The PDK used here is IHP SG13G2 with a modified .lib file: the timing, capacitance and power values were changed, while the .lef, .gds and wire RC files are unchanged. All results below are for the modified .lib, and differ from what the original PDK gives.

`config.mk`:
```
export PLATFORM = ihp-sg13g2
export DESIGN_NAME = pipeline_control_flat
export DESIGN_NICKNAME = d
export VERILOG_FILES = /design/src/rtl/pipeline_control_if.sv /design/src/rtl/pipeline_control.sv /design/src/flat_wrapper.sv
export SDC_FILE = /design/constraint.sdc
export NUM_CORES = 1
export LEC_CHECK = 0
export BUFFER_PORTS_ARGS = -buffer_cell sg13g2_buf_4
export CORE_AREA = 18 18 81 84
export DETAILED_ROUTE_END_ITERATION = 8
export DIE_AREA = 0 0 99 102
export LIB_FILES = /design/modified/sg13g2_stdcell_typ_1p20V_25C.lib
export SLEW_MARGIN = 40
export SYNTH_ARGS = -nofsm -noshare
export SYNTH_HDL_FRONTEND = slang
export SYNTH_SLANG_ARGS = --single-unit
```
`constraint.sdc`:
```
create_clock -name clock -period 1.8 [get_ports clock]
set_input_delay 0.54 -clock clock [delete_from_list [all_inputs] [get_ports clock]]
set_output_delay 0.54 -clock clock [all_outputs]
set_load 0.05 [all_outputs]
```
`src/rtl/pipeline_control_if.sv`:
```
// Hazard/event requests into the pipeline controller and the latch controls it drives.
// The controller uses the master modport; the pipeline datapath uses the slave modport.
interface pipeline_control_if;
  logic       id_load_use;
  logic       ex_mult_start;
  logic       ex_div_start;
  logic       mem_stall;
  logic       mem_exception;

  logic       pc_hold;
  logic       if_id_hold;
  logic       id_ex_hold;
  logic       ex_mem_hold;
  logic       if_id_flush;
  logic       id_ex_flush;
  logic       ex_mem_flush;
  logic       mem_wb_flush;
  logic       pc_load_exception;
  logic       ex_accept;
  logic       ex_busy;
  logic       ex_done;
  logic [5:0] remaining;

  modport master (
    input  id_load_use, ex_mult_start, ex_div_start, mem_stall, mem_exception,
    output pc_hold, if_id_hold, id_ex_hold, ex_mem_hold,
           if_id_flush, id_ex_flush, ex_mem_flush, mem_wb_flush,
           pc_load_exception, ex_accept, ex_busy, ex_done, remaining
  );

  modport slave (
    output id_load_use, ex_mult_start, ex_div_start, mem_stall, mem_exception,
    input  pc_hold, if_id_hold, id_ex_hold, ex_mem_hold,
           if_id_flush, id_ex_flush, ex_mem_flush, mem_wb_flush,
           pc_load_exception, ex_accept, ex_busy, ex_done, remaining
  );
endinterface

```
`src/rtl/pipeline_control.sv`:
```
// Stall/flush sequencer for the five-stage pipeline: per-latch hold/flush controls plus
// a fixed-length occupancy sequence for multi-cycle multiply/divide in EX.
module pipeline_control #(
  parameter int MUL_CYCLES = 3,
  parameter int DIV_CYCLES = 32
) (
  input  logic                clock,
  input  logic                reset,
  pipeline_control_if.master  bus
);

  typedef enum logic {RUN, MULTI} state_t;

  localparam logic [5:0] MUL_LOAD = 6'(MUL_CYCLES - 1);
  localparam logic [5:0] DIV_LOAD = 6'(DIV_CYCLES - 1);

  state_t     state_q, state_d;
  logic [5:0] count_q, count_d;

  always_ff @(posedge clock) begin
    if (reset) begin
      state_q <= RUN;
      count_q <= 6'd0;
    end else begin
      state_q <= state_d;
      count_q <= count_d;
    end
  end

  always_comb begin
    state_d               = state_q;
    count_d               = count_q;
    bus.pc_hold           = 1'b0;
    bus.if_id_hold        = 1'b0;
    bus.id_ex_hold        = 1'b0;
    bus.ex_mem_hold       = 1'b0;
    bus.if_id_flush       = 1'b0;
    bus.id_ex_flush       = 1'b0;
    bus.ex_mem_flush      = 1'b0;
    bus.mem_wb_flush      = 1'b0;
    bus.pc_load_exception = 1'b0;
    bus.ex_accept         = 1'b0;
    bus.ex_busy           = 1'b0;
    bus.ex_done           = 1'b0;

    if (reset) begin
      bus.if_id_flush  = 1'b1;
      bus.id_ex_flush  = 1'b1;
      bus.ex_mem_flush = 1'b1;
      bus.mem_wb_flush = 1'b1;
      state_d          = RUN;
      count_d          = 6'd0;
    end else if (bus.mem_exception) begin
      // Exception wins in either state and aborts any multi-cycle op without ex_done.
      bus.ex_busy           = (state_q == MULTI);
      bus.if_id_flush       = 1'b1;
      bus.id_ex_flush       = 1'b1;
      bus.ex_mem_flush      = 1'b1;
      bus.mem_wb_flush      = 1'b1;
      bus.pc_load_exception = 1'b1;
      state_d               = RUN;
      count_d               = 6'd0;
    end else begin
      unique case (state_q)
        RUN: begin
          if (bus.mem_stall) begin
            bus.pc_hold      = 1'b1;
            bus.if_id_hold   = 1'b1;
            bus.id_ex_hold   = 1'b1;
            bus.ex_mem_hold  = 1'b1;
            bus.mem_wb_flush = 1'b1;
          end else if (bus.ex_mult_start || bus.ex_div_start) begin
            bus.ex_accept    = 1'b1;
            bus.pc_hold      = 1'b1;
            bus.if_id_hold   = 1'b1;
            bus.id_ex_hold   = 1'b1;
            bus.ex_mem_flush = 1'b1;
            count_d          = bus.ex_mult_start ? MUL_LOAD : DIV_LOAD;
            state_d          = MULTI;
          end else if (bus.id_load_use) begin
            bus.pc_hold     = 1'b1;
            bus.if_id_hold  = 1'b1;
            bus.id_ex_flush = 1'b1;
          end
        end

        MULTI: begin
          bus.ex_busy = 1'b1;
          // A zero count cannot be reached with legal cycle parameters; treat it as release.
          if (count_q <= 6'd1 && !bus.mem_stall) begin
            bus.ex_done = 1'b1;
            state_d     = RUN;
            count_d     = 6'd0;
          end else begin
            bus.pc_hold    = 1'b1;
            bus.if_id_hold = 1'b1;
            bus.id_ex_hold = 1'b1;
            if (bus.mem_stall) begin
              bus.ex_mem_hold  = 1'b1;
              bus.mem_wb_flush = 1'b1;
            end else begin
              bus.ex_mem_flush = 1'b1;
            end
            if (count_q > 6'd1) begin
              count_d = count_q - 6'd1;
            end
          end
        end

        default: begin
          state_d = RUN;
          count_d = 6'd0;
        end
      endcase
    end
  end

  assign bus.remaining = count_q;

endmodule
```
`src/flat_wrapper.sv`:
```
// flat-port wrapper written by rule: the top's interface ports become plain ports
module pipeline_control_flat 
#(
  parameter int MUL_CYCLES = 3,
  parameter int DIV_CYCLES = 32
)
  (clock, reset, bus_id_load_use, bus_ex_mult_start, bus_ex_div_start, bus_mem_stall, bus_mem_exception, bus_pc_hold, bus_if_id_hold, bus_id_ex_hold, bus_ex_mem_hold, bus_if_id_flush, bus_id_ex_flush, bus_ex_mem_flush, bus_mem_wb_flush, bus_pc_load_exception, bus_ex_accept, bus_ex_busy, bus_ex_done, bus_remaining);
  pipeline_control_if bus_i ();
  input  logic clock;
  input  logic reset;
  input wire logic [$bits(bus_i.id_load_use)-1:0] bus_id_load_use;
  input wire logic [$bits(bus_i.ex_mult_start)-1:0] bus_ex_mult_start;
  input wire logic [$bits(bus_i.ex_div_start)-1:0] bus_ex_div_start;
  input wire logic [$bits(bus_i.mem_stall)-1:0] bus_mem_stall;
  input wire logic [$bits(bus_i.mem_exception)-1:0] bus_mem_exception;
  output wire logic [$bits(bus_i.pc_hold)-1:0] bus_pc_hold;
  output wire logic [$bits(bus_i.if_id_hold)-1:0] bus_if_id_hold;
  output wire logic [$bits(bus_i.id_ex_hold)-1:0] bus_id_ex_hold;
  output wire logic [$bits(bus_i.ex_mem_hold)-1:0] bus_ex_mem_hold;
  output wire logic [$bits(bus_i.if_id_flush)-1:0] bus_if_id_flush;
  output wire logic [$bits(bus_i.id_ex_flush)-1:0] bus_id_ex_flush;
  output wire logic [$bits(bus_i.ex_mem_flush)-1:0] bus_ex_mem_flush;
  output wire logic [$bits(bus_i.mem_wb_flush)-1:0] bus_mem_wb_flush;
  output wire logic [$bits(bus_i.pc_load_exception)-1:0] bus_pc_load_exception;
  output wire logic [$bits(bus_i.ex_accept)-1:0] bus_ex_accept;
  output wire logic [$bits(bus_i.ex_busy)-1:0] bus_ex_busy;
  output wire logic [$bits(bus_i.ex_done)-1:0] bus_ex_done;
  output wire logic [$bits(bus_i.remaining)-1:0] bus_remaining;
  assign bus_i.id_load_use = bus_id_load_use;
  assign bus_i.ex_mult_start = bus_ex_mult_start;
  assign bus_i.ex_div_start = bus_ex_div_start;
  assign bus_i.mem_stall = bus_mem_stall;
  assign bus_i.mem_exception = bus_mem_exception;
  assign bus_pc_hold = bus_i.pc_hold;
  assign bus_if_id_hold = bus_i.if_id_hold;
  assign bus_id_ex_hold = bus_i.id_ex_hold;
  assign bus_ex_mem_hold = bus_i.ex_mem_hold;
  assign bus_if_id_flush = bus_i.if_id_flush;
  assign bus_id_ex_flush = bus_i.id_ex_flush;
  assign bus_ex_mem_flush = bus_i.ex_mem_flush;
  assign bus_mem_wb_flush = bus_i.mem_wb_flush;
  assign bus_pc_load_exception = bus_i.pc_load_exception;
  assign bus_ex_accept = bus_i.ex_accept;
  assign bus_ex_busy = bus_i.ex_busy;
  assign bus_ex_done = bus_i.ex_done;
  assign bus_remaining = bus_i.remaining;
  pipeline_control #(.MUL_CYCLES(MUL_CYCLES), .DIV_CYCLES(DIV_CYCLES)) u_core (.clock(clock), .reset(reset), .bus(bus_i));
endmodule
```
`ihp-sg13g2_excerpts/config.mk`:
```
# From ihp-sg13g2/config.mk (excerpt)
# A value set with ?= is a default, which the design's own settings replace.
export DONT_USE_CELLS += \
sg13g2_lgcp_1 \
sg13g2_sighold \
sg13g2_slgcp_1 \
sg13g2_dfrbp_2
export IO_PLACER_V ?= Metal2
export IO_PLACER_H ?= Metal3
export MIN_ROUTING_LAYER    ?= Metal2
export MAX_ROUTING_LAYER    ?= Metal5
```
`ihp-sg13g2_excerpts/tech.lef`:
```
# From ihp-sg13g2/lef/sg13g2_tech.lef (excerpt)
LAYER Metal2
  TYPE ROUTING ;
  DIRECTION VERTICAL ;
  PITCH 0.48 ;
  WIDTH 0.20 ;
END Metal2
LAYER Metal3
  TYPE ROUTING ;
  DIRECTION HORIZONTAL ;
  PITCH 0.42 ;
  WIDTH 0.20 ;
END Metal3
LAYER Metal4
  TYPE ROUTING ;
  DIRECTION VERTICAL ;
  PITCH 0.48 ;
  WIDTH 0.20 ;
END Metal4
LAYER Metal5
  TYPE ROUTING ;
  DIRECTION HORIZONTAL ;
  PITCH 0.42 ;
  WIDTH 0.20 ;
END Metal5
# From ihp-sg13g2/lef/sg13g2_stdcell.lef (excerpt)
SITE CoreSite
  CLASS CORE ;
  SIZE 0.48 BY 3.78 ;
END CoreSite
```
`ihp-sg13g2_excerpts/setRC.tcl`:
```
# From ihp-sg13g2/setRC.tcl (excerpt)
# Resistance in kohm and capacitance in pF, per um of wire. Final timing uses extracted values instead.
set_layer_rc -layer Metal2 -resistance 2.53519E-03 -capacitance 1.69121E-04
set_layer_rc -layer Metal3 -resistance 1.54329E-03 -capacitance 1.82832E-04
set_layer_rc -layer Metal4 -resistance 6.31424E-04 -capacitance 1.66454E-04
set_layer_rc -layer Metal5 -resistance 6.84051E-04 -capacitance 8.57431E-05
set_wire_rc -signal -resistance 2.07259E-03 -capacitance 1.73072E-04
set_wire_rc -clock -resistance 2.48603E-03 -capacitance 1.44812E-04
```
`ihp-sg13g2_excerpts/modified/cells.lib`:
```
/* modified .lib: these are not the original PDK's values */
/* Excerpt of the modified library that the flow read. Cells: for some kinds of gate, the type with
   the most instances after synthesis of the first run. It also covers part of the worst setup path
   after layout of the first run. Some of that path's arcs have their delay table, with only the
   index points near the path's slews and loads. The other tables are samples, cut to their first
   index points. Other cells, attributes and tables are omitted. */
/* /design/modified/sg13g2_stdcell_typ_1p20V_25C.lib (modified) */
library (sg13g2_stdcell_typ_1p20V_25C) {
  delay_model : table_lookup;
  capacitive_load_unit (1,pf);
  leakage_power_unit : "1pW";
  time_unit : "1ns";
  voltage_unit : "1V";
  input_threshold_pct_fall : 50;
  input_threshold_pct_rise : 50;
  nom_voltage : 1.2;
  output_threshold_pct_fall : 50;
  output_threshold_pct_rise : 50;
  slew_lower_threshold_pct_fall : 20;
  slew_lower_threshold_pct_rise : 20;
  slew_upper_threshold_pct_fall : 80;
  slew_upper_threshold_pct_rise : 80;
  power_lut_template (POWER_7x7ds1) {
    variable_1 : input_transition_time;
    variable_2 : total_output_net_capacitance;
  }
  lu_table_template (TIMING_DELAY_7x7ds1) {
    variable_1 : input_net_transition;
    variable_2 : total_output_net_capacitance;
  }
  power_lut_template (passive_POWER_7x1ds1) {
    variable_1 : input_transition_time;
  }
  cell (sg13g2_a21oi_1) {
    area : 9.072;
    cell_leakage_power : 114.477;
    pin (Y) {
      direction : "output";
      function : "!((A1*A2)+B1)";
      timing () {
        related_pin : "A1";
        timing_sense : negative_unate;
        timing_type : combinational;
        cell_rise (TIMING_DELAY_7x7ds1) {
          index_1 ("0.0186, 0.0966");
          index_2 ("0.001, 0.0234, 0.039");
          values ( \
            "0.0286152, 0.109009, 0.163929", \
            "0.0443152, 0.128809, 0.183988" \
          );
        }
      }
    }
    pin (A1) {
      direction : "input";
      capacitance : 0.00271253;
    }
    pin (A2) {
      direction : "input";
      capacitance : 0.00274454;
    }
    pin (B1) {
      direction : "input";
      capacitance : 0.00259046;
    }
  }
  cell (sg13g2_and2_1) {
    area : 9.072;
    cell_leakage_power : 123.849;
    pin (X) {
      direction : "output";
      function : "(A*B)";
      timing () {
        related_pin : "A";
        timing_sense : positive_unate;
        timing_type : combinational;
        cell_rise (TIMING_DELAY_7x7ds1) {
          index_1 ("0.0186, 0.0966");
          index_2 ("0.001, 0.0234, 0.039");
          values ( \
            "0.0636456, 0.129679, 0.171634", \
            "0.0945477, 0.161515, 0.203397" \
          );
        }
      }
    }
    pin (A) {
      direction : "input";
      capacitance : 0.00322905;
    }
    pin (B) {
      direction : "input";
      capacitance : 0.00322087;
    }
  }
  cell (sg13g2_buf_1) {
    area : 7.2576;
    cell_leakage_power : 110.317;
    pin (X) {
      direction : "output";
      function : "A";
    }
    pin (A) {
      direction : "input";
      capacitance : 0.00248973;
    }
  }
  cell (sg13g2_buf_4) {
    area : 14.5152;
    pin (X) {
      direction : "output";
      function : "A";
      timing () {
        related_pin : "A";
        timing_sense : positive_unate;
        timing_type : combinational;
        cell_rise (TIMING_DELAY_7x7ds1) {
          index_1 ("0.0186, 0.0966");
          index_2 ("0.001, 0.0936, 0.156");
          values ( \
            "0.0666109, 0.137684, 0.179064", \
            "0.105808, 0.177993, 0.219158" \
          );
        }
        cell_fall (TIMING_DELAY_7x7ds1) {
          index_1 ("0.0186, 0.0966");
          index_2 ("0.001, 0.0936");
          values ( \
            "0.0586979, 0.119047", \
            "0.0938544, 0.155152" \
          );
        }
      }
    }
    pin (A) {
      direction : "input";
      capacitance : 0.00407237;
    }
  }
  cell (sg13g2_dfrbpq_1) {
    area : 48.9888;
    cell_leakage_power : 832.141;
    pin (Q) {
      direction : "output";
      function : "IQ";
      timing () {
        related_pin : "CLK";
        timing_sense : non_unate;
        timing_type : rising_edge;
        cell_rise (TIMING_DELAY_7x7ds1) {
          index_1 ("0.0186, 0.0966, 0.174");
          index_2 ("0.001, 0.0234, 0.039");
          values ( \
            "0.15006, 0.212694, 0.254277", \
            "0.186128, 0.249314, 0.291009", \
            "0.21077, 0.27384, 0.315524" \
          );
        }
      }
    }
    pin (CLK) {
      direction : "input";
      capacitance : 0.00321283;
      internal_power () {
        rise_power (passive_POWER_7x1ds1) {
          index_1 ("0.0186, 0.0966");
          values ( \
            "0.00961072, 0.00927463" \
          );
        }
      }
    }
    pin (D) {
      direction : "input";
      capacitance : 0.00164676;
    }
    pin (RESET_B) {
      direction : "input";
      capacitance : 0.00590053;
    }
    ff (IQ,IQN) {
      clear : "RESET_B'";
      clocked_on : "CLK";
      next_state : "D";
    }
  }
  cell (sg13g2_inv_1) {
    area : 5.4432;
    cell_leakage_power : 104.585;
    pin (Y) {
      direction : "output";
      function : "!(A)";
      timing () {
        related_pin : "A";
        timing_sense : negative_unate;
        timing_type : combinational;
        cell_rise (TIMING_DELAY_7x7ds1) {
          index_1 ("0.0186, 0.0966, 0.174");
          index_2 ("0.001, 0.0234, 0.039");
          values ( \
            "0.0148066, 0.0611258, 0.0922586", \
            "0.02868, 0.0917129, 0.124086", \
            "0.0356107, 0.115942, 0.152091" \
          );
        }
      }
    }
    pin (A) {
      direction : "input";
      capacitance : 0.00252336;
    }
  }
  cell (sg13g2_nand2_1) {
    area : 7.2576;
    cell_leakage_power : 142.992;
    pin (Y) {
      direction : "output";
      function : "!(A*B)";
      timing () {
        related_pin : "B";
        timing_sense : negative_unate;
        timing_type : combinational;
        cell_fall (TIMING_DELAY_7x7ds1) {
          index_1 ("0.0966, 0.174");
          index_2 ("0.001, 0.0234");
          values ( \
            "0.0399952, 0.11059", \
            "0.0495607, 0.131561" \
          );
        }
      }
      internal_power () {
        related_pin : "B";
        rise_power (POWER_7x7ds1) {
          index_1 ("0.0186, 0.0966, 0.174");
          index_2 ("0.001, 0.0234, 0.039");
          values ( \
            "0.00168797, 0.00181564, 0.00179428", \
            "0.00155596, 0.00169785, 0.00170234", \
            "0.00165664, 0.00164448, 0.00167659" \
          );
        }
      }
    }
    pin (A) {
      direction : "input";
      capacitance : 0.00288593;
    }
    pin (B) {
      direction : "input";
      capacitance : 0.00297812;
    }
  }
  cell (sg13g2_nor2_1) {
    area : 7.2576;
    cell_leakage_power : 120.239;
    pin (Y) {
      direction : "output";
      function : "!(A+B)";
      timing () {
        related_pin : "A";
        timing_sense : negative_unate;
        timing_type : combinational;
        cell_rise (TIMING_DELAY_7x7ds1) {
          index_1 ("0.0186, 0.0966");
          index_2 ("0.001, 0.0234, 0.039");
          values ( \
            "0.0436258, 0.179834, 0.273204", \
            "0.068235, 0.212202, 0.305886" \
          );
        }
      }
      internal_power () {
        related_pin : "B";
        rise_power (POWER_7x7ds1) {
          index_1 ("0.0186, 0.0966");
          index_2 ("0.001, 0.0234");
          values ( \
            "0.00191086, 0.00226826", \
            "0.0018395, 0.00205158" \
          );
        }
      }
    }
    pin (A) {
      direction : "input";
      capacitance : 0.00301027;
    }
    pin (B) {
      direction : "input";
      capacitance : 0.00288987;
    }
  }
  cell (sg13g2_nor3_2) {
    area : 16.3296;
    pin (Y) {
      direction : "output";
      function : "!(A+B+C)";
      timing () {
        related_pin : "B";
        timing_sense : negative_unate;
        timing_type : combinational;
        cell_rise (TIMING_DELAY_7x7ds1) {
          index_1 ("0.0186, 0.0966, 0.174");
          index_2 ("0.001, 0.0468");
          values ( \
            "0.0672854, 0.280171", \
            "0.0928133, 0.310428", \
            "0.107957, 0.337662" \
          );
        }
      }
    }
    pin (A) {
      direction : "input";
      capacitance : 0.00570209;
    }
    pin (B) {
      direction : "input";
      capacitance : 0.00569428;
    }
    pin (C) {
      direction : "input";
      capacitance : 0.00551613;
    }
  }
  cell (sg13g2_o21ai_1) {
    area : 9.072;
    cell_leakage_power : 165.898;
    pin (Y) {
      direction : "output";
      function : "!((A1+A2)*B1)";
      timing () {
        related_pin : "A1";
        timing_sense : negative_unate;
        timing_type : combinational;
        cell_rise (TIMING_DELAY_7x7ds1) {
          index_1 ("0.0186, 0.0966, 0.174");
          index_2 ("0.001, 0.0234");
          values ( \
            "0.0681783, 0.2281", \
            "0.0972553, 0.261153", \
            "0.116162, 0.28944" \
          );
        }
      }
    }
    pin (A1) {
      direction : "input";
      capacitance : 0.00320297;
    }
    pin (A2) {
      direction : "input";
      capacitance : 0.00317357;
    }
    pin (B1) {
      direction : "input";
      capacitance : 0.00304915;
    }
  }
  cell (sg13g2_or4_2) {
    area : 16.3296;
    cell_leakage_power : 243.222;
    pin (X) {
      direction : "output";
      function : "(A+B+C+D)";
      timing () {
        related_pin : "A";
        timing_sense : positive_unate;
        timing_type : combinational;
        cell_rise (TIMING_DELAY_7x7ds1) {
          index_1 ("0.0186, 0.0966, 0.174");
          index_2 ("0.001, 0.0468");
          values ( \
            "0.0590633, 0.116536", \
            "0.0935552, 0.151218", \
            "0.118664, 0.177696" \
          );
        }
      }
    }
    pin (A) {
      direction : "input";
      capacitance : 0.00290175;
    }
    pin (B) {
      direction : "input";
      capacitance : 0.0028195;
    }
    pin (C) {
      direction : "input";
      capacitance : 0.00278375;
    }
    pin (D) {
      direction : "input";
      capacitance : 0.00268721;
    }
  }
  cell (sg13g2_tiehi) {
    area : 7.2576;
    cell_leakage_power : 102.196;
    pin (L_HI) {
      direction : "output";
      function : "1";
    }
  }
}
```
(results with the modified .lib)
# Cells and area after synthesis of the first run, for the excerpt's cell types
# synth_cell_usage
cell_type	count	area_um2
nand2_1	9	65.3
nor2_1	9	65.3
dfrbpq_1	7	342.9
a21oi_1	7	63.5
o21ai_1	7	63.5
and2_1	2	18.1
inv_1	2	10.9
nor3_2	1	16.3
or4_2	1	16.3
buf_1	1	7.3
tiehi	1	7.3
other types (13)	23	248.5
all cells	70	925.3

# Slew, load and delay along the final worst setup path of the first run
# Extracted parasitics: loads include the wires, and delays are computed at the effective capacitance, not at the whole load.
# layout_path_start
path_kind	input to output
input_arrival_ns	0.5400
# layout_path_arcs
cell_type	arc	edges	input_wire_delay_ns	input_slew_ns	load_pF	arc_delay_ns	t_out_ns
buf_4	A -> X	fall -> fall	0.0001	0.0001	0.0112	0.0570	0.5971
nor2_1	A -> Y	fall -> rise	0.0001	0.0214	0.0165	0.1391	0.7362
nand2_1	B -> Y	rise -> fall	0.0002	0.1552	0.0194	0.1121	0.8485
nor3_2	B -> Y	fall -> rise	0.0002	0.0903	0.0052	0.1106	0.9593
buf_4	A -> X	rise -> rise	0.0000	0.0774	0.0555	0.1379	1.0972
# layout_capture
arrival_time_ns	1.0981
t_required_ns	1.2600
setup_slack_ns	0.1619

(results with the modified .lib)
==> results of run 1 <==
## placed cells by master, fill, tap and decap left out, types with 3 or more instances in the layout
cell | Yosys | final
a21oi_1 | 7 | 6
nand2b_1 | 4 | 4
dfrbpq_1 | 7 | 7
nand2_1 | 9 | 9
nand3_1 | 3 | 3
buf_1 | 1 | 3
buf_4 | 0 | 24
buf_2 | 0 | 4
nor2_1 | 9 | 8
tiehi | 1 | 7
o21ai_1 | 7 | 7
## per-stage QoR
stage | std cells | total power [uW]
floorplan | 76 | 260
detailed placement | 102 | 306
finish | 106 | 399
global route | 106 | 421
CTS | 106 | 403
global placement | 102 | 304
## kinds of logic after synthesis
kind of cell | share of synthesized area [%]
buf+inv | 2.75
flops | 37.1
compound gates | 20.8
simple gates | 38.6
other cells | 0.784
## registers in the layout, summed over array words and instances, names as in the netlist
signal,flops
u_core.bus.remaining,6
u_core.state_q,1
## worst max path at each step
stage / end / slack (ns)
floorplan: bus_ex_accept / -0.03
global placement: bus_ex_accept / 0.18
detailed placement: bus_ex_accept / 0.17
CTS: bus_ex_accept / 0.16
global route: bus_ex_accept / 0.11
finish: bus_ex_accept / 0.16
## routing by layer
metal	GRT usage [%]	part of all wire (%)
Metal4	0	1.9
Metal5	0	0
Metal3	6.58	54
Metal2	7.99	45
## cell usage after synthesis (all sizes together)
| master | count | share of area [%] |
|---|---|---|
| o21ai | 7 | 6.9 |
| a21oi | 8 | 8.4 |
| a221oi | 2 | 3.1 |
| nor2b | 2 | 2.0 |
| tiehi | 1 | 0.78 |
| dfrbpq | 7 | 37 |
| nor4 | 1 | 2.4 |
| or4 | 1 | 1.8 |
| a22oi | 2 | 2.3 |
| and2 | 2 | 2.0 |
| nor3 | 4 | 4.7 |
| or3 | 1 | 1.4 |
| nor2 | 9 | 7.1 |
| nand2b | 4 | 3.9 |
| buf | 1 | 0.78 |
| nand3b | 1 | 1.4 |
| nand3 | 3 | 2.9 |
| nand2 | 9 | 7.1 |
| or2 | 2 | 2.2 |
| inv | 3 | 2.0 |
## where the power goes
group	internal [uW]	switching [uW]
Sequential	188	5.25
Combinational	46.2	63.2
Clock	56.2	39.6
## area by class of cell
cell class	instances	share of cell area [%]
Inverter	3	1.31
Tie cell	7	3.67
Timing Repair Buffer	27	26.7
Sequential cell	7	24.8
Clock buffer	4	2.62
Multi-Input combinational cell	58	40.9
## critical path: cells and delay by family
| kind | cells | cell delay, ns |
|---|---|---|
| simple gates | 3 | 0.36 |
| buf+inv | 2 | 0.20 |
==> flow_summary.json, run 1 <==
{
  "run_status": "complete, no violations",
  "ios": 25,
  "cp_common_cell": "buf_4",
  "cts_resized": 0,
  "hold_path_startpoint": "u_core.bus.remaining[5]",
  "route.layer.metal2.wl_um": 1050,
  "hold_ws_ns": 0.256,
  "slew_headroom_pct": 92.2,
  "start_util_pct": 23.1,
  "post-cts-setup-buffers": 0,
  "port_buffers": 24,
  "die_height_um": 102,
  "synth-seq-cells": 7,
  "dp_slack_ns": 0.166,
  "worstPathArrival_ns": 1.10,
  "hold_buffers": 0,
  "well_tap_count": 0,
  "min_to": "u_core.bus.remaining[5]",
  "peakVddDrop_uv": 782,
  "grt_pass1_wl_um": 3950,
  "power.leakage_uw": 0.290,
  "fin_skew_ns": 0.00390,
  "antenna_left": 0,
  "synth_area_um2": 925,
  "placedInstanceArea_um2": 1350,
  "grt_pass1_vias": 616,
  "cts_max_path_buffers": 2,
  "critPathLaunchType": "primary input",
  "worstHoldPathCells": 2,
  "drv_fanout": 0,
  "drc_errors": 0,
  "worst_setup_path_end_kind": "output port",
  "synth_area_per_cell_um2": 13.2,
  "ys_types": 24,
  "hp-class": "register to register",
  "power_per_cell_area_nw_per_um2": 288,
  "metal4_length_um": 45,
  "tightest_slew_ns": 0.196,
  "cts_root_buf": "buf_2",
  "core_area_um2": 4010,
  "overflow": 0,
  "cap_violations": 0,
  "htree_levels": 1,
  "period_share_pct": 91.0,
  "die_w_um": 99,
  "area_delta_synth_final_pct": 49.6,
  "timing.fmax_ghz": 0.610,
  "postLayoutCellArea_um2": 1380,
  "slew_violations": 0,
  "drt_wl_total_um": 2370,
  "routed-via-count": 586,
  "reg2reg_slack_ns": 0.94,
  "synthCells": 70,
  "diodes": 0,
  "multiInputGateArea_um2": 566,
  "die_area_um2": 10100,
  "startpoint": "reset",
  "layout_setup_ws_ns": 0.162,
  "dp_hpwl_um": 1990,
  "grt_max_degree": 9,
  "crit_fanout": 4,
  "fp-row-count": 17,
  "first_pass_iters": 2,
  "path_clk_slew_ns": 0.05,
  "yosysWarnings": 1,
  "path_class": "primary input to output port",
  "r2r-start": "u_core.bus.remaining[1]",
  "routabilityCongestion": 0.577,
  "finalCriticalPeriod_ns": 1.64,
  "layout-drive-gt1-share_pct": 34.9,
  "r2r_cells": 4,
  "final_util_pct": 34.5,
  "worstPathCellList": "buf_4 -> nor2_1 -> nand2_1 -> nor3_2 -> buf_4",
  "rsz0062_at_grt": "no",
  "crit_required_ns": 1.26,
  "wire_per_inst_um": 22.3,
  "drtIter0Drc": 23,
  "wl_metal3_um": 1270,
  "fillers": 272,
  "antenna_found_initial": 0,
  "clock_sinks": 7,
  "critPathSlowestCell": "nor2_1",
  "setup_viol": 0,
  "hold_violations": 0,
  "seq_area_frac_synth_pct": 37.1,
  "final-seq-area_um2": 343,
  "tns_ns": 0,
  "numCtsBuffers": 3,
  "track_usage_pct": 3.62,
  "nNetsFinal": 114,
  "slowest_delay_ns": 0.14,
  "clk_latency_ns": 0.14,
  "viasPerCell": 5.53,
  "timing.rr.end": "u_core.bus.remaining[0]",
  "cts_tree": "done"
}
Note: power is estimated with default switching activity, not from simulation.
==> run 2, diff against run 1 <==
- PLACE_DENSITY: default -> 0.48
(results with the modified .lib)
==> run 2 against run 1 <==
Global-route usage shrank 0.13 points. Clock skew fell by 0.00065 ns. First-iteration DRC count rose to 3.0 times the previous value. Clock power grew 1%. Total power is essentially flat. Setup slack lost 0.070 ns. Count of clock-buffer cells in the layout unchanged. Register-to-register slack better by 0.03 ns. Sequential share of layout area increased by 0.13 points. Non-clock buffer count decreased by 1. Die area unchanged. Critical endpoint unchanged.
==> flow_summary.json, run 2 (same netlist as run 1, synthesis figures left out) <==
{
  "slew_headroom_pct": 90.8,
  "switching_share_pct": 27.1,
  "routed-via-count": 616,
  "drt_wl_total_um": 2330,
  "dp.cells": 101,
  "largest_reg_flops": 6,
  "timing.fmax_ghz": 0.586,
  "metal4_length_um": 72,
  "p_seq_share_pct": 48.5,
  "most-common-layout-cells": "buf_4 (24), nand2_1 (9), nor2_1 (8)",
  "hold_buffers": 0,
  "hold_violations": 0,
  "ios": 25,
  "well_tap_count": 0,
  "power.share.combinational_pct": 27.1,
  "hp-class": "register to register",
  "nNetsFinal": 113,
  "fin_skew_ns": 0.00325,
  "setup_viol": 0,
  "cts_resized": 0,
  "die_height_um": 102,
  "antenna_found_initial": 0,
  "drtIter0Drc": 69,
  "clock_sinks": 7,
  "crit_fanout": 5,
  "die_area_um2": 10100,
  "p_int_uw": 290,
  "antenna_left": 0,
  "grt_max_degree": 9,
  "tightest_slew_ns": 0.232,
  "routabilityCongestion": 0.546,
  "peakVddDrop_uv": 1610,
  "numCtsBuffers": 3,
  "stdcell_count": 105,
  "mostFrequentLayoutCell": "buf_4",
  "crit_required_ns": 1.26,
  "diodes": 0,
  "route.layer.metal2.wl_um": 1060,
  "r2r_cells": 4,
  "cts_root_buf": "buf_2",
  "die_w_um": 99,
  "drv_fanout": 0,
  "fillers": 283,
  "wire_per_inst_um": 22.2,
  "path_clk_slew_ns": 0.05,
  "overflow": 0,
  "power.leakage_uw": 0.287,
  "cap_violations": 0,
  "htree_levels": 1,
  "clk_latency_ns": 0.15,
  "wl_metal3_um": 1190,
  "fp-row-count": 17,
  "worst_setup_path_end_kind": "output port",
  "start_util_pct": 23.1,
  "cts_tree": "done",
  "p_sw_uw": 108,
  "period_share_pct": 94.9,
  "postLayoutCellArea_um2": 1380,
  "drc_errors": 0,
  "worstPathArrival_ns": 1.17,
  "first_pass_iters": 4,
  "post-cts-setup-buffers": 0,
  "run_status": "complete, no violations",
  "grt_pass1_vias": 619,
  "cts_max_path_buffers": 2,
  "placedInstanceArea_um2": 1340,
  "slew_violations": 0,
  "power_per_cell_area_nw_per_um2": 290,
  "worstHoldPathCells": 2,
  "area_delta_synth_final_pct": 48.8,
  "grt_pass1_wl_um": 3850,
  "finalCriticalPeriod_ns": 1.71,
  "critPathLaunchType": "primary input",
  "port_buffers": 24,
  "clkPwrFrac_pct": 24.4,
  "track_usage_pct": 3.49,
  "layout-drive-gt1-share_pct": 35.2,
  "viasPerCell": 5.87,
  "dp_hpwl_um": 1990,
  "path_class": "primary input to output port",
  "reg2reg_slack_ns": 0.97,
  "core_area_um2": 4010,
  "rsz0062_at_grt": "no"
}
## run 2: changes by cell type in the layout (fill, tap and decap cells not counted)
cell / before / now
buf_1: 3 / 2
## run 2: worst paths after layout
path,start,endpoint
hold / removal,u_core.bus.remaining[5],u_core.bus.remaining[5]
hold reg to reg,u_core.bus.remaining[5],u_core.bus.remaining[5]
setup reg to reg,u_core.bus.remaining[1],u_core.bus.remaining[0]
setup / recovery,reset,bus_ex_accept
## run 2: worst max-delay path: stages
cell	delay (ns)
buf_4	0.06
nor2_1	0.19
nand2_1	0.13
nor3_2	0.11
buf_4	0.14
## run 2: cell type report
| class | instances | area [um2] | share of cell area [%] |
|---|---|---|---|
| multi-input cells | 58 | 566 | 41.1 |
| inverters | 3 | 18.1 | 1.32 |
| tie cells | 7 | 50.8 | 3.69 |
| flip-flops and latches | 7 | 343 | 24.9 |
| clock buffers | 4 | 36.3 | 2.64 |
| repair buffers | 26 | 363 | 26.4 |
## run 2: per-stage QoR
stage / setup TNS, ns / setup slack [ns] / utilization (%) / total power [uW] / hold WS [ns]
after global routing: 0 / 0.0123 / 34.3 / 420 / 0.278
after detailed placement: 0 / 0.0970 / 33.4 / 305 / 0.254
after floorplan: -0.0251 / -0.0251 / - / 260 / 0.298
after CTS: 0 / 0.0969 / 34.3 / 404 / 0.269
after global placement: 0 / 0.135 / 33.4 / 305 / 0.256
final: 0 / 0.0922 / 34.3 / 399 / 0.263
## run 2: power groups by stage
stage                     sequential, uW  clock, uW  combinational, uW
after CTS                            194        102                109
after detailed placement             196          0                108
after global placement               196          0                109
after global routing                 194        110                116
after floorplan                      203          0               57.6
final                                194       97.3                108
## run 2: routing by layer
layer	vias to the layer above	GRT usage (%)	share of wire (%)
Metal4	0	0	3.1
Metal1	314	-	-
Metal2	286	8.32	46
Metal5	-	0	0
Metal3	16	5.87	51
==> run 3, diff against run 2 <==
- CORE_AREA: 18 18 81 84 -> 20 20 83 86
- DIE_AREA: 0 0 99 102 -> 0 0 103 106
(results with the modified .lib)
==> run 3 against run 2 <==
Clock power down 0.5%. Clock skew up 0.00061 ns. Utilization up 2.3 points. First-iteration DRC count down 65%. Critical endpoint unchanged. Critical path depth unchanged. Non-clock buffer count up 1. Count of clock-buffer cells in the layout unchanged. Wire length up 3.6%. Cell count up 0.95%. Fmax up 3.4%. Hold slack worse by 0.0077 ns.
==> flow_summary.json, run 3 (same netlist as run 1, synthesis figures left out) <==
{
  "diodes": 0,
  "timing.fmax_ghz": 0.605,
  "worstPathCellList": "buf_4 -> nor2_1 -> nand2_1 -> nor3_2 -> buf_4",
  "die_height_um": 106,
  "slew_headroom_pct": 92.8,
  "wl_metal3_um": 1240,
  "critPathSlowestCell": "nor2_1",
  "drv_fanout": 0,
  "overflow": 0,
  "route.layer.metal2.wl_um": 1160,
  "fillers": 258,
  "post-cts-setup-buffers": 0,
  "dp_hpwl_um": 2040,
  "tightest_slew_ns": 0.181,
  "grt_max_degree": 9,
  "hp-class": "register to register",
  "drt_wl_total_um": 2410,
  "port_buffers": 24,
  "path_class": "primary input to output port",
  "top_layer_used": "Metal4",
  "most-common-layout-cells": "buf_4 (24), nand2_1 (9), nor2_1 (8)",
  "first_pass_iters": 4,
  "core_area_um2": 3770,
  "cts_tree": "done",
  "routed-via-count": 561,
  "setup_viol": 0,
  "numCtsBuffers": 3,
  "power_per_cell_area_nw_per_um2": 289,
  "drtIter0Drc": 24,
  "area_delta_synth_final_pct": 49.6,
  "slowest_delay_ns": 0.16,
  "finalCriticalPeriod_ns": 1.65,
  "multiInputGateArea_um2": 566,
  "worst_setup_path_end_kind": "output port",
  "routabilityCongestion": 0.541,
  "cap_violations": 0,
  "crit_required_ns": 1.26,
  "critPathLaunchType": "primary input",
  "fp-row-count": 16,
  "cp_common_cell": "buf_4",
  "run_status": "complete, no violations",
  "track_usage_pct": 3.31,
  "cts_resized": 0,
  "slew_violations": 0,
  "die_w_um": 103,
  "viasPerCell": 5.29,
  "metal4_length_um": 10,
  "ios": 25,
  "die_area_um2": 10900,
  "crit_fanout": 4,
  "cts_max_path_buffers": 2,
  "well_tap_count": 0,
  "hold_buffers": 0,
  "period_share_pct": 91.8,
  "tns_ns": 0,
  "grt_pass1_vias": 605,
  "antenna_left": 0,
  "path_clk_slew_ns": 0.05,
  "hold_violations": 0,
  "layout-drive-gt1-share_pct": 34.9,
  "wire_per_inst_um": 22.8,
  "rsz0062_at_grt": "no",
  "mostFrequentLayoutCell": "buf_4",
  "start_util_pct": 24.5,
  "critPathBufInv": 2,
  "cts_root_buf": "buf_2",
  "largest_reg_flops": 6,
  "power.leakage_uw": 0.263,
  "htree_levels": 1,
  "clk_latency_ns": 0.15,
  "worstPathArrival_ns": 1.11,
  "final_util_pct": 36.7,
  "fin_skew_ns": 0.00386,
  "final-seq-area_um2": 343,
  "peakVddDrop_uv": 1250,
  "nNetsFinal": 114,
  "antenna_found_initial": 0,
  "clock_sinks": 7,
  "drc_errors": 0,
  "crit_family": "simple AND/OR/NAND/NOR gates",
  "grt_pass1_wl_um": 3850
}
==> run 3: area by class of cell <==
class	count	share of cell area, %
inverter	3	1.31
multi-input combinational	58	40.9
clock buffer	4	2.62
timing repair buffer	27	26.7
tie	7	3.67
sequential	7	24.8
==> run 3: final timing paths <==
| check | start | end | slack, ns | cells after the start |
|---|---|---|---|---|
| max reg2reg | u_core.state_q | u_core.bus.remaining[0] | 0.90 | 5 |
| min reg2reg | u_core.bus.remaining[5] | u_core.bus.remaining[5] | 0.25 | 2 |
| min | u_core.bus.remaining[5] | u_core.bus.remaining[5] | 0.25 | 2 |
| max | reset | bus_ex_accept | 0.15 | 5 |
==> run 3: routing by layer <==
| layer | vias up | global-route usage (%) |
|---|---|---|
| Metal3 | 2 | 5.43 |
| Metal5 | - | 0 |
| Metal1 | 316 | - |
| Metal2 | 243 | 8.23 |
| Metal4 | 0 | 0 |
==> run 3: worst min-delay path, stage by stage (launching register included) <==
cell and delay (ns):
dfrbpq_1 0.19, nand2_1 0.02, a21oi_1 0.02
==> run 3: through the flow <==
stage | total power, uW | instances | hold WS [ns] | cell area [um2] | worst slack (ns)
after CTS | 405 | 106 | 0.258 | 1380 | 0.143
after global routing | 420 | 106 | 0.281 | 1380 | 0.0652
after global placement | 306 | 102 | 0.250 | 1350 | 0.171
final | 400 | 106 | 0.255 | 1380 | 0.148
after detailed placement | 306 | 102 | 0.243 | 1350 | 0.142
after floorplan | 260 | 76 | 0.298 | 985 | -0.0251
==> run 3: report_power, final <==
part / total, uW / internal [uW] / switching (uW)
registers: 194 / 189 / 5.13
logic: 109 / 46.2 / 62.9
clock network: 96.8 / 56.2 / 40.4
total: 400 / 291 / 108
